**config.mk**
```make
export PLATFORM = ihp-sg13g2
export DESIGN_NAME = led_display_pattern_gen_fx
export DESIGN_NICKNAME = d
export VERILOG_FILES = /design/src/rtl/led_display_pattern_gen_fx.sv
export SDC_FILE = /design/constraint.sdc
export NUM_CORES = 1
export LEC_CHECK = 0
export BUFFER_PORTS_ARGS = -buffer_cell sg13g2_buf_1
export CAP_MARGIN = 20
export CELL_PAD_IN_SITES_DETAIL_PLACEMENT = 1
export CELL_PAD_IN_SITES_GLOBAL_PLACEMENT = 1
export CORE_ASPECT_RATIO = 1.25
export CORE_MARGIN = 24
export CORE_UTILIZATION = 48
export CTS_CLUSTER_SIZE = 5
export DETAILED_ROUTE_END_ITERATION = 16
export PLACE_DENSITY = 0.95
export SETUP_SLACK_MARGIN = 0.05
export SYNTH_ARGS = -nofsm -noshare
export SYNTH_HDL_FRONTEND = slang
export SYNTH_SLANG_ARGS = --single-unit
```
**constraint.sdc**
```tcl
create_clock -name clk_in -period 4.9 [get_ports clk_in]
set_input_delay 0.49 -clock clk_in [delete_from_list [all_inputs] [get_ports clk_in]]
set_output_delay 0.49 -clock clk_in [all_outputs]
set_load 0.03 [all_outputs]
```
**src/rtl/led_display_pattern_gen_fx.sv**
```systemverilog
`default_nettype none
// ============================================================================
// Module   : led_display_pattern_gen_fx
// Purpose  : Streams half-panel row pairs (top + bottom half rows, 1 bit per
//            colour per pixel) over a valid/ready link. Supports OFF, SOLID,
//            horizontal scan, vertical scan and a triangle-ramp PWM pulse.
// Revision : 1.0 - initial parametrised release
// ============================================================================
module led_display_pattern_gen_fx #(
  parameter int NUM_ROW_PIXELS = 32,
  parameter int NUM_COL_PIXELS = 64,
  parameter int PWM_BITS       = 4,
  parameter int STEP_FRAMES    = 1
) (
  input  logic                                    clk_in,
  input  logic                                    n_reset_in,
  input  logic [3:0]                              mode_in,
  input  logic [2:0]                              colour_in,
  output logic [6*NUM_COL_PIXELS-1:0]             row_out,
  output logic                                    row_valid_out,
  input  logic                                    row_ready_in,
  output logic [$clog2(NUM_ROW_PIXELS/2)-1:0]     row_address_out
);

  localparam int H  = NUM_ROW_PIXELS / 2;
  localparam int AW = $clog2(H);
  localparam int VW = AW + 1;                       // indexes all panel rows
  localparam int NC = NUM_COL_PIXELS;
  localparam int CW = $clog2(NUM_COL_PIXELS);
  localparam int SW = $clog2(STEP_FRAMES + 1);
  localparam int RW = 6 * NUM_COL_PIXELS;

  localparam logic [3:0] MODE_SOLID  = 4'd1;
  localparam logic [3:0] MODE_SCAN_H = 4'd2;
  localparam logic [3:0] MODE_SCAN_V = 4'd3;
  localparam logic [3:0] MODE_PULSE  = 4'd4;

  localparam logic [AW-1:0]       ADDR_LAST = AW'(H - 1);
  localparam logic [VW-1:0]       V_LAST    = VW'(NUM_ROW_PIXELS - 1);
  localparam logic [VW-1:0]       V_HALF    = VW'(H);
  localparam logic [CW-1:0]       COL_LAST  = CW'(NUM_COL_PIXELS - 1);
  localparam logic [SW-1:0]       STEP_LAST = SW'(STEP_FRAMES - 1);
  localparam logic [PWM_BITS-1:0] PWM_MAX   = '1;
  localparam logic [PWM_BITS-1:0] PWM_ONE   = PWM_BITS'(1);

  typedef enum logic [0:0] {
    ST_RESTART = 1'b0,
    ST_RUN     = 1'b1
  } state_t;

  state_t                state_q, state_d;
  logic [3:0]            mode_q, mode_d;
  logic [2:0]            colour_q, colour_d;
  logic                  init_done_q, init_done_d;
  logic [AW-1:0]         addr_q, addr_d;
  logic [RW-1:0]         row_q, row_d;
  logic [CW-1:0]         scan_h_q, scan_h_d;
  logic [VW-1:0]         scan_v_q, scan_v_d;
  logic [SW-1:0]         step_cnt_q, step_cnt_d;
  logic [PWM_BITS-1:0]   pwm_cnt_q, pwm_cnt_d;
  logic [PWM_BITS-1:0]   bright_q, bright_d;
  logic                  dir_down_q, dir_down_d;
  logic                  step_pend_q, step_pend_d;
  logic                  step_now;
  logic                  load_row;

  // Expand the effect state into the six colour fields for one address.
  function automatic logic [RW-1:0] build_row(
    input logic [3:0]          md,
    input logic [2:0]          col_rgb,
    input logic [AW-1:0]       a,
    input logic [CW-1:0]       hpos,
    input logic [VW-1:0]       vpos,
    input logic [PWM_BITS-1:0] pwm,
    input logic [PWM_BITS-1:0] bright
  );
    logic [NC-1:0] top_lit;
    logic [NC-1:0] bot_lit;
    top_lit = '0;
    bot_lit = '0;
    case (md)
      MODE_SOLID: begin
        top_lit = '1;
        bot_lit = '1;
      end
      MODE_SCAN_H: begin
        top_lit = NC'(1) << hpos;
        bot_lit = top_lit;
      end
      MODE_SCAN_V: begin
        top_lit = {NC{vpos == {1'b0, a}}};
        bot_lit = {NC{vpos == ({1'b0, a} + V_HALF)}};
      end
      MODE_PULSE: begin
        top_lit = {NC{pwm < bright}};
        bot_lit = top_lit;
      end
      default: begin
        top_lit = '0;
        bot_lit = '0;
      end
    endcase
    return {top_lit & {NC{col_rgb[0]}}, top_lit & {NC{col_rgb[1]}},
            top_lit & {NC{col_rgb[2]}}, bot_lit & {NC{col_rgb[0]}},
            bot_lit & {NC{col_rgb[1]}}, bot_lit & {NC{col_rgb[2]}}};
  endfunction

  // Next-state, handshake, frame/step accounting and row generation.
  always_comb begin
    state_d     = state_q;
    mode_d      = mode_in;
    colour_d    = colour_in;
    init_done_d = 1'b1;
    addr_d      = addr_q;
    row_d       = row_q;
    scan_h_d    = scan_h_q;
    scan_v_d    = scan_v_q;
    step_cnt_d  = step_cnt_q;
    pwm_cnt_d   = pwm_cnt_q;
    bright_d    = bright_q;
    dir_down_d  = dir_down_q;
    step_pend_d = step_pend_q;
    step_now    = 1'b0;
    load_row    = 1'b0;

    case (state_q)
      ST_RESTART: begin
        addr_d      = '0;
        scan_h_d    = '0;
        scan_v_d    = '0;
        step_cnt_d  = '0;
        pwm_cnt_d   = '0;
        bright_d    = '0;
        dir_down_d  = 1'b0;
        step_pend_d = 1'b0;
        // Wait for the registered mode to settle so the first row uses it.
        if (init_done_q && (mode_in == mode_q)) begin
          state_d  = ST_RUN;
          load_row = 1'b1;
        end
      end
      ST_RUN: begin
        if (mode_in != mode_q) begin
          state_d = ST_RESTART;
        end else if (row_ready_in) begin
          load_row = 1'b1;
          if (addr_q == ADDR_LAST) begin
            addr_d     = '0;
            step_now   = (step_cnt_q == STEP_LAST);
            step_cnt_d = step_now ? '0 : step_cnt_q + 1'b1;
            if (step_now) begin
              scan_h_d = (scan_h_q == COL_LAST) ? '0 : scan_h_q + 1'b1;
              scan_v_d = (scan_v_q == V_LAST)   ? '0 : scan_v_q + 1'b1;
            end
            pwm_cnt_d = pwm_cnt_q + 1'b1;
            if (pwm_cnt_q == PWM_MAX) begin
              // Brightness only moves on a PWM period boundary.
              if (step_now || step_pend_q) begin
                step_pend_d = 1'b0;
                if (dir_down_q) begin
                  if (bright_q == '0) begin
                    dir_down_d = 1'b0;
                    bright_d   = PWM_ONE;
                  end else begin
                    bright_d = bright_q - 1'b1;
                  end
                end else begin
                  if (bright_q == PWM_MAX) begin
                    dir_down_d = 1'b1;
                    bright_d   = PWM_MAX - 1'b1;
                  end else begin
                    bright_d = bright_q + 1'b1;
                  end
                end
              end
            end else if (step_now) begin
              step_pend_d = 1'b1;
            end
          end else begin
            addr_d = addr_q + 1'b1;
          end
        end
      end
      default: state_d = ST_RESTART;
    endcase

    // New rows always reflect the effect state after this cycle's update.
    if (load_row) begin
      row_d = build_row(mode_q, colour_q, addr_d, scan_h_d, scan_v_d,
                        pwm_cnt_d, bright_d);
    end
  end

  // State register with asynchronous active-low clear.
  always_ff @(posedge clk_in or negedge n_reset_in) begin
    if (!n_reset_in) begin
      state_q     <= ST_RESTART;
      mode_q      <= '0;
      colour_q    <= '0;
      init_done_q <= 1'b0;
      addr_q      <= '0;
      row_q       <= '0;
      scan_h_q    <= '0;
      scan_v_q    <= '0;
      step_cnt_q  <= '0;
      pwm_cnt_q   <= '0;
      bright_q    <= '0;
      dir_down_q  <= 1'b0;
      step_pend_q <= 1'b0;
    end else begin
      state_q     <= state_d;
      mode_q      <= mode_d;
      colour_q    <= colour_d;
      init_done_q <= init_done_d;
      addr_q      <= addr_d;
      row_q       <= row_d;
      scan_h_q    <= scan_h_d;
      scan_v_q    <= scan_v_d;
      step_cnt_q  <= step_cnt_d;
      pwm_cnt_q   <= pwm_cnt_d;
      bright_q    <= bright_d;
      dir_down_q  <= dir_down_d;
      step_pend_q <= step_pend_d;
    end
  end

  assign row_out         = row_q;
  assign row_valid_out   = (state_q == ST_RUN);
  assign row_address_out = addr_q;

endmodule
`default_nettype wire
```
==> results of run 1 <==
==> per-stage QoR <==
stage | std cells | worst slack [ns] | power (mW)
final | 2270 | 1.82 | 13.2
after global routing | 2270 | 1.52 | 13.6
after CTS | 2270 | 1.88 | 13.2
after detailed placement | 2156 | 1.64 | 8.46
after global placement | 2156 | 1.80 | 8.32
after floorplan | 1649 | 2.88 | 7.45
==> final timing paths <==
kind | cells past startpoint | slack (ns) | startpoint | end
min | 1 | 0.24 | colour_in[2] | colour_q[2]
min in group asynchronous | 1 | 0.50 | n_reset_in | row_out[261]
max | 14 | 1.82 | mode_q[1] | row_out[287]
max in group asynchronous | 7 | 2.89 | n_reset_in | row_out[356]
max reg2reg | 14 | 1.82 | mode_q[1] | row_out[287]
min reg2reg | 2 | 0.30 | row_out[360] | row_out[360]
==> synthesized netlist by cell type (all sizes together) <==
cell    number  area (µm²)
nand2       18         131
nor3        23         230
and2         6        54.4
nand2b       4        36.3
tiehi        1        7.26
buf        175        2670
xnor2       16         232
nor2b        3        27.2
mux2         3        54.4
inv         18        98.0
or2          3        27.2
o21ai       21         191
a22oi        6        65.1
nand3       11        99.8
a21o         3        38.1
or3          4        50.8
a221oi       3        43.5
nand3b       2        25.4
dfrbpq     417       20400
nor4         7        87.1
and3         5        63.5
a21oi      845        8000
and4         6        87.1
nand4       10         109
xor2         6        87.1
nor2        33         243
==> cells by family (layout without fill, tap and decap cells) <==
group           count (synthesis)  count (layout)
compound gates                878             878
xor+xnor                       22              22
buf+inv                       193             814
flops                         417             417
mux                             3               3
other cells                     1               1
simple gates                  135             135
==> power by group <==
group | internal (mW) | switching, mW | total [mW]
Combinational | 0.552 | 1.68 | 2.23
Sequential | 5.87 | 0.437 | 6.31
Clock | 3.35 | 1.35 | 4.70
Total | 9.77 | 3.46 | 13.2
==> area by class of cell <==
type	count	area share
tie	1	0.000179
timing repair buffer	682	0.122
sequential	417	0.503
inverter	18	0.00241
clock buffer	114	0.127
multi-input combinational	1038	0.246
==> worst max-delay path, stage by stage (launching register included) <==
cell,delay (ns)
dfrbpq_1,0.24
xnor2_1,0.13
and4_1,0.20
buf_1,0.17
buf_1,0.20
nand3_1,0.18
xor2_1,0.16
nor3_1,0.14
a221oi_1,0.12
a22oi_1,0.38
buf_1,0.23
buf_1,0.19
buf_1,0.19
buf_1,0.23
a21oi_1,0.15
==> per-layer routing <==
layer   wire length (µm)  share of wire  vias to the layer above
Metal2             57900           0.54                     9040
Metal5                58        0.00054                        -
Metal4              7620          0.071                       11
Metal3             41100           0.39                      796
Metal1                 -              -                     7496
==> registers in the layout, summed over array words and instances (netlist names) <==
| register | count |
|---|---|
| init_done_q | 1 |
| scan_h_q | 6 |
| row_address_out | 4 |
| row_out | 384 |
| mode_q | 4 |
| colour_q | 3 |
| row_valid_out | 1 |
| scan_v_q | 5 |
| bright_q | 4 |
| pwm_cnt_q | 4 |
| dir_down_q | 1 |
==> impl_results.md, run 1 <==
* Initial antenna violation count at 0
* Global routing Metal2 resource utilization at 0.386
* Clock Skew at 0.0246 ns
* Reg clk slew, reported paths at 0.02 ns
* XOR/XNOR Fraction of Synth Area at 0.00962
* Antenna-violating nets left at 0
* Area of the die at 96800 µm²
* Failing checks: max-fanout violations
* CP arrival at 3.26 ns
* Crit. End Element: flop
* Worst Hold Class: primary input to flop
* Maximum fanout along the worst path at 8
* RSZ-0062 raised after global routing: false
* # DRC at 0
* Synthesis Warnings at 1
* Filler cells at 4135
* Simple-gate share of the synthesized area at 0.0383
* Top-Level Pins at 399
* Slew Viols, Final at 0
* CTS H-tree depth at 4
* Commonest non-fill, non-tap cell in the layout: a21oi_1
* Final hold slack at 0.237 ns
* PD cells at 326 nW/µm²
* Commonest cells after routing, fill and taps aside: 783 x a21oi_1, 679 x buf_1, 417 x dfrbpq_1
* CTS tree: done
* Fraction of layout cells with a size suffix above 1 at 0.0811
* Post-route minimum period at 3.08 ns
* Fin Setup TNS at 0 ns
* Worst VDD drop at 3.87 mV
* Syn Nets at 1659
* Die height at 342 µm
* WP data required at 5.08 ns
* CTS root buffer: buf_16
* Gr busiest metal: Metal2
* Setup crit start kind: flop
* Metal3 Use GR at 0.188
* # clock sinks at 417
* Chip width at 283 µm
* Max-fanout violation count at 1
* FF+latch area at 20400 µm²
* Cts hold-fix bufs at 0
* Vias in the first global route at 17100
* DRT Pass-1 Iters at 5
* Worst skew pair latency at 0.34 ns
* Initial Util at 0.486
* Largest family of logic cells by synthesized area: compound AO/OA/AOI/OAI gates
* Multiplexer share of the synthesized area at 0.00164
* Final setup violation count at 0
* Core Util, Final at 0.595
* Crit Path Class: flop to flop
* # Post-CTS Setup Buffers at 0
* Max Cap Viol at 0
* Status: finished with violations
* First-pass GRT wire length at 155000 µm
* Slew @ Worst Pin at 0.926 ns
* Vias/cell at 7.64
* NumNets Final at 2269
* Area growth syn-to-layout at 22.4%
* Routed WL at 107000 µm
* RePlAce Congestion at 0.593
* Synthesized cell area at 33200 µm²
* Max transition margin at 0.631
* Design Area, Final at 40600 µm²
* # diodes at 0
* Metal4 Use GR at 0.0154
* CTS resizes at 0
* Initial drt markers at 1634
* Clock buffer count from CTS at 101
* Well Taps at 0
* Max frequency at 325 MHz
* Total grt overflow at 0
* Largest net degree at the start of global routing at 17
* Compound-Gate Fraction of Synth Area at 0.251
* Syn_area_per_cell at 20.1 µm²
* Vias at 17300
* FP Rows at 77
* Clock Tree Buf Depth at 3
* Area of the multi-input gates at 9990 µm²
* Area post-placement at 35500 µm²
* Core area at 68300 µm²
* Hold Vio Cnt, Final at 0
* Synth cell types at 34
* Post-synthesis sequential area ratio at 0.616
* Wire per inst at 47.0 µm
* Final Cycle Share at 0.629
* Syn Inst Count at 1649
* Total Routing Usage GR at 0.142
* Detailed placement HPWL at 74900 µm
* Buffers on Ports at 398
* Static leakage at 1810 nW
* #FFs+latches synth at 417
(Power assumes the default switching activity.)
==> run 2, diff against run 1 <==
--- a/config.mk
+++ b/config.mk
@@ -5,16 +5,17 @@
 export SDC_FILE = /design/constraint.sdc
 export NUM_CORES = 1
 export LEC_CHECK = 0
+export ABC_AREA = 1
 export BUFFER_PORTS_ARGS = -buffer_cell sg13g2_buf_1
 export CAP_MARGIN = 20
 export CELL_PAD_IN_SITES_DETAIL_PLACEMENT = 1
 export CELL_PAD_IN_SITES_GLOBAL_PLACEMENT = 1
 export CORE_ASPECT_RATIO = 1.25
 export CORE_MARGIN = 24
-export CORE_UTILIZATION = 48
+export CORE_UTILIZATION = 39
 export CTS_CLUSTER_SIZE = 5
 export DETAILED_ROUTE_END_ITERATION = 16
-export PLACE_DENSITY = 0.95
+export PLACE_DENSITY = 0.86
 export SETUP_SLACK_MARGIN = 0.05
 export SYNTH_ARGS = -nofsm -noshare
 export SYNTH_HDL_FRONTEND = slang
==> constraint.sdc (replaced) <==
create_clock -name clk_in -period 2.5 [get_ports clk_in]
set_input_delay 0.25 -clock clk_in [delete_from_list [all_inputs] [get_ports clk_in]]
set_output_delay 0.25 -clock clk_in [all_outputs]
set_load 0.03 [all_outputs]
==> impl_results.md, run 2 <==
* Reg clk slew, reported paths at 0.02 ns
* Fraction of layout cells with a size suffix above 1 at 0.209
* Final Cycle Share at 1.09
* Hold Vio Cnt, Final at 0
* Syn Inst Count at 2140
* Slew @ Worst Pin at 0.497 ns
* Area growth syn-to-layout at 38.0%
* Static leakage at 2550 nW
* WP data required at 2.70 ns
* Worst VDD drop at 9.47 mV
* Failing checks: max-fanout violations, negative setup slack
* FF-to-FF path depth at 25
* Min-Delay Endpoint: row_out[103]
* # diodes at 0
* Vias/cell at 6.24
* Antenna-violating nets left at 0
* Max-fanout violation count at 1
* Wire per inst at 39.0 µm
* Post-route minimum period at 2.73 ns
* Maximum fanout along the worst path at 7
* Top cell type's share of synthesized area at 0.593
* Routed WL at 117000 µm
* R2R Setup Slk at -0.23 ns
* Final setup violation count at 383
* Total grt overflow at 0
* Post-synthesis sequential area ratio at 0.593
* Largest net degree at the start of global routing at 17
* Vias in the first global route at 18700
* Final Total Pwr at 20.5 mW
* RSZ-0062 raised after global routing: true
* # clock sinks at 417
* Status: finished with violations
* Post-route worst setup slack at -0.225 ns
* Top cells by count, synth: 1198 x nand2_1, 417 x dfrbpq_1, 152 x nand3_1, 93 x buf_1, 60 x a21oi_2
* CTS root buffer: buf_16
* Reg2reg end: row_out[70]
* CTS H-tree depth at 4
* Core Util, Final at 0.544
* Total Routing Usage GR at 0.119
* RePlAce Congestion at 0.586
* DRT Pass-1 Iters at 5
* Fin Setup TNS at -39.97 ns
* Max transition margin at 0.802
* Commonest non-fill, non-tap cell in the layout: nand2_1
* CTS tree: done
* Commonest cells after routing, fill and taps aside: 1029 x nand2_1, 656 x buf_1, 413 x dfrbpq_1
* Max frequency at 367 MHz
* Die height at 380 µm
* Chip width at 314 µm
* NumNets Final at 3008
* Largest area contributor in the netlist: dfrbpq_1
* Area of the die at 119000 µm²
* Buffers on Ports at 398
* Synth cell types at 27
* Top-Level Pins at 399
* # DRC at 0
* Clock buffer count from CTS at 101
* Initial antenna violation count at 0
* Setup crit start kind: flop
* #FFs+latches synth at 417
* Clock Tree Buf Depth at 3
* CP arrival at 2.93 ns
* Syn_area_per_cell at 16.1 µm²
* Worst skew pair latency at 0.34 ns
* Synthesized cell area at 34400 µm²
* Top FF cell, synth: dfrbpq_1
* Hold path startpoint: row_out[103]
* Most frequent cell after synthesis: nand2_1
* FP Rows at 87
* Well Taps at 0
* Crit Path Class: flop to flop
* Slew Viols, Final at 0
* Max Cap Viol at 0
* Hold path cells at 2
* First-pass GRT wire length at 159000 µm
* Flip-flop count of the largest register after layout at 384
* RR Startpoint: mode_q[3]
* Vias at 18800
* Detailed placement HPWL at 80800 µm
* Synth top area cells: dfrbpq_1 59%, nand2_1 25%, nand3_1 4.0%, a21oi_2 2.5%, buf_8 2.4%
* Crit. End Element: flop
* Syn Nets at 2150
* Initial Util at 0.394
* Worst Hold Class: flop to flop
* Initial drt markers at 1393
* PD cells at 432 nW/µm²
* Core area at 87300 µm²
* Clock Skew at 0.00986 ns
* Final hold slack at 0.288 ns
* Synthesis Warnings at 1
-- run 2: cell types whose count changed after synthesis, moves of 12 or more --
cell,before,now
nor3_1,20,5
buf_1,107,93
nand3_1,11,152
buf_16,22,0
buf_4,15,3
inv_1,18,46
o21ai_1,21,7
nand2_1,18,1198
nor2_1,32,54
a21oi_1,783,11
-- run 2: through the flow --
stage                     setup slack (ns)  area (µm²)  instances
after floorplan                      0.469       34400       2140
after global placement             -0.0783       39100       2747
after detailed placement            -0.289       39100       2749
after CTS                           0.0366       45000       2923
after global routing                -0.359       47500       3009
final                               -0.225       47500       3009
-- run 2: how the worst max path moves through the flow --
stage / slack (ns) / start / end / depth (start not counted)
floorplan: 0.47 / mode_in[1] / row_out[160] / 18
global placement: -0.08 / mode_in[1] / row_out[149] / 20
detailed placement: -0.29 / mode_in[1] / row_out[258] / 24
CTS: 0.04 / mode_q[3] / row_out[289] / 19
global route: -0.36 / mode_q[0] / row_out[70] / 25
finish: -0.23 / mode_q[3] / row_out[70] / 25
-- run 2: power by group --
part	switching, mW	internal, mW	total, mW
registers	0.197	9.65	9.84
logic	1.03	0.403	1.43
clock network	2.70	6.57	9.27
total	3.93	16.6	20.5
-- run 2: cell type report --
cell class | count | area (µm²)
tie cells | 1 | 7.26
multi-input cells | 1540 | 12900
clock buffers | 114 | 5150
repair buffers | 888 | 8730
fillers | 5730 | 39800
flip-flops and latches | 417 | 20400
inverters | 49 | 288
-- run 2: worst max-delay path: stages, from the launching register on --
cell	delay [ns]
dfrbpq_2	0.19
xnor2_1	0.10
nand2_2	0.08
buf_2	0.10
nor2_2	0.06
nand3_1	0.13
nor3_2	0.15
nand3_1	0.20
nor3_2	0.22
nand3_1	0.15
nand2_2	0.06
nand2_2	0.05
nand2_2	0.04
nor2_2	0.05
nor2_2	0.05
nand3_1	0.11
nand2_2	0.08
buf_16	0.09
buf_1	0.10
buf_8	0.08
buf_8	0.07
buf_8	0.07
nand3_1	0.11
buf_4	0.13
nand2_1	0.04
nand2_1	0.08
-- run 2: what timing repair did --
item | CTS | global route
setup endpoints to repair | 347 | 384
gates resized for setup | 21 | 298
hold buffers | 6 | 1
pin swaps | 33 | 43
setup buffers | 56 | 88
hold endpoints to repair | 7 | 1
-- run 2: logic make-up (layout without fill, tap and decap cells) --
logic type | count (synthesis) | count (layout) | share of synthesized area
other | 1 | 1 | 0.000211
xor gates and xnor gates | 8 | 8 | 0.00337
AOI/OAI and AO/OA | 80 | 80 | 0.0307
and+or+nand+nor | 1452 | 1452 | 0.319
DFF | 417 | 417 | 0.593
buffers and inverters | 182 | 1051 | 0.0536
-- run 2: layer usage --
layer	share of wire	routed length (µm)	GRT usage	vias to the layer above
Metal2	0.54	63000	0.304	9390
Metal5	0.00035	41	0	-
Metal3	0.42	49200	0.180	626
Metal1	-	-	-	8750
Metal4	0.043	5000	0.00400	8
==> run 3, diff against run 2 <==
--- a/config.mk
+++ b/config.mk
@@ -8,14 +8,13 @@
 export ABC_AREA = 1
 export BUFFER_PORTS_ARGS = -buffer_cell sg13g2_buf_1
 export CAP_MARGIN = 20
-export CELL_PAD_IN_SITES_DETAIL_PLACEMENT = 1
-export CELL_PAD_IN_SITES_GLOBAL_PLACEMENT = 1
 export CORE_ASPECT_RATIO = 1.25
 export CORE_MARGIN = 24
-export CORE_UTILIZATION = 39
+export CORE_UTILIZATION = 50
 export CTS_CLUSTER_SIZE = 5
 export DETAILED_ROUTE_END_ITERATION = 16
-export PLACE_DENSITY = 0.86
+export GPL_ROUTABILITY_DRIVEN = 0
+export PLACE_DENSITY = 0.88
 export SETUP_SLACK_MARGIN = 0.05
 export SYNTH_ARGS = -nofsm -noshare
 export SYNTH_HDL_FRONTEND = slang
==> impl_results.md, run 3 (synthesized netlist as in run 2, its figures left out) <==
* Status: finished with violations
* Failing checks: max-fanout violations
* Well Taps at 0
* # DRC at 0
* Core area at 67300 µm²
* Crit path cell chain: xnor2_1, nand2_2, nor3_2, nand4_1, nor2_2, nand3_1, nor3_2, nand3_1, nand3_1, nand2_2, nor2_1, nand3_1, nand2_2, buf_8, buf_1, buf_8, nand3_1, buf_4, nand2_1, nand2_1
* Hold path cells at 1
* FP Rows at 76
* PD cells at 443 nW/µm²
* Buffers on Ports at 398
* Clock Tree Buf Depth at 3
* Clock buffer count from CTS at 101
* First-pass GRT wire length at 140000 µm
* Max Cap Viol at 0
* Max-fanout violation count at 1
* Slew @ Worst Pin at 0.464 ns
* Total grt overflow at 0
* Design Area, Final at 45900 µm²
* Final Cycle Share at 0.978
* RR Startpoint: mode_q[2]
* Vias/cell at 6.49
* Top-Level Pins at 399
* Worst Hold Class: primary input to flop
* Reg2reg end: row_out[6]
* Reg clk slew, reported paths at 0.02 ns
* NumNets Final at 2931
* Final hold slack at 0.0313 ns
* Flip-flop count of the largest register after layout at 384
* DRT Pass-1 Iters at 5
* Vias at 19000
* Post-route minimum period at 2.45 ns
* Static leakage at 1790 nW
* Worst VDD drop at 7.00 mV
* Clock Skew at 0.0134 ns
* Crit. End Element: flop
* CTS root buffer: buf_16
* Slowest stage delay, CP at 0.19 ns
* Hold Vio Cnt, Final at 0
* Setup crit start kind: flop
* Routed WL at 103000 µm
* Commonest cells after routing, fill and taps aside: 1076 x nand2_1, 653 x buf_1, 413 x dfrbpq_1
* Slew Viols, Final at 0
* Total Routing Usage GR at 0.127
* CP max stage cell: dfrbpq_2
* Max frequency at 409 MHz
* WP data required at 2.70 ns
* # clock sinks at 417
* Detailed placement HPWL at 72100 µm
* FF-to-FF path depth at 20
* CP arrival at 2.64 ns
* Wire per inst at 35.0 µm
* CTS H-tree depth at 4
* Vias in the first global route at 17400
* CP most frequent cell: nand3_1
* RSZ-0062 raised after global routing: true
* Antenna-violating nets left at 0
* Final setup violation count at 0
* Commonest non-fill, non-tap cell in the layout: nand2_1
* Initial Util at 0.512
* CTS tree: done
* # diodes at 0
* Initial drt markers at 1751
* R2R Setup Slk at 0.05 ns
* Area of the die at 96500 µm²
* Die height at 341 µm
* Initial antenna violation count at 0
* Min-Delay Endpoint: colour_q[2]
* Area post-placement at 38200 µm²
* Chip width at 283 µm
* Worst skew pair latency at 0.33 ns
* Hold path startpoint: colour_in[2]
* Largest net degree at the start of global routing at 17
* Max transition margin at 0.815
* Fin Setup TNS at 0 ns
* Fraction of layout cells with a size suffix above 1 at 0.173
* Maximum fanout along the worst path at 6
* Area growth syn-to-layout at 33.5%
* Crit Path Class: flop to flop
[run 3: changes by cell type in the layout (fill, tap and decap cells not counted), moves of 8 or more]
cell and delta:
buf_8 -18, nand2_1 +47, nor2_1 -8, buf_2 -40
buf_16 -11, nand2_2 -47, nor2_2 +8
[run 3: how the worst max path moves through the flow]
| stage | to | cells past startpoint | startpoint |
|---|---|---|---|
| CTS | row_out[26] | 19 | mode_q[1] |
| global route | row_out[154] | 22 | mode_q[2] |
| global placement | row_out[63] | 21 | mode_in[1] |
| finish | row_out[6] | 20 | mode_q[2] |
| floorplan | row_out[160] | 18 | mode_in[1] |
| detailed placement | row_out[26] | 18 | mode_in[1] |
[run 3: power breakdown]
group | internal (mW) | switching [mW] | total [mW]
logic | 0.374 | 0.993 | 1.37
clock network | 6.56 | 2.60 | 9.17
registers | 9.65 | 0.185 | 9.83
[run 3: area by class of cell]
type,count,area (µm²)
flip-flops and latches,417,20400
multi-input cells,1540,12700
repair buffers,811,7350
clock buffers,114,5150
tie cells,1,7.26
inverters,49,283
fillers,2761,21300
[run 3: what timing repair did]
| action | in CTS | in global routing |
|---|---|---|
| setup endpoints to repair | 11 | 384 |
| resized for setup | 0 | 235 |
| cloned | 0 | 0 |
| pin swaps | 1 | 104 |
| hold endpoints to repair | 6 | 1 |
| hold buffers | 5 | 1 |
| setup buffers | 2 | 114 |
[run 3: stage by stage]
stage / cells / setup slack (ns) / power [mW] / util
after floorplan: 2140 / 0.469 / 10.5 / -
after global placement: 2697 / 0.0365 / 11.1 / 0.568
after detailed placement: 2697 / -0.0228 / 11.1 / 0.568
after CTS: 2818 / 0.0353 / 20.2 / 0.647
after global routing: 2932 / -0.0971 / 20.7 / 0.683
final: 2932 / 0.0541 / 20.4 / 0.683
[run 3: metal layers]
metal   routed length [µm]  GRT usage
Metal5                  26          0
Metal4                9860     0.0139
Metal3               41500      0.184
Metal2               51400      0.325
[run 3: critical path: cells and delay by family, from the launching register on]
family	cells	cell delay, ns
buffers and inverters	4	0.42
and+or+nand+nor	15	1.60
xor gates and xnor gates	1	0.11
DFF	1	0.19
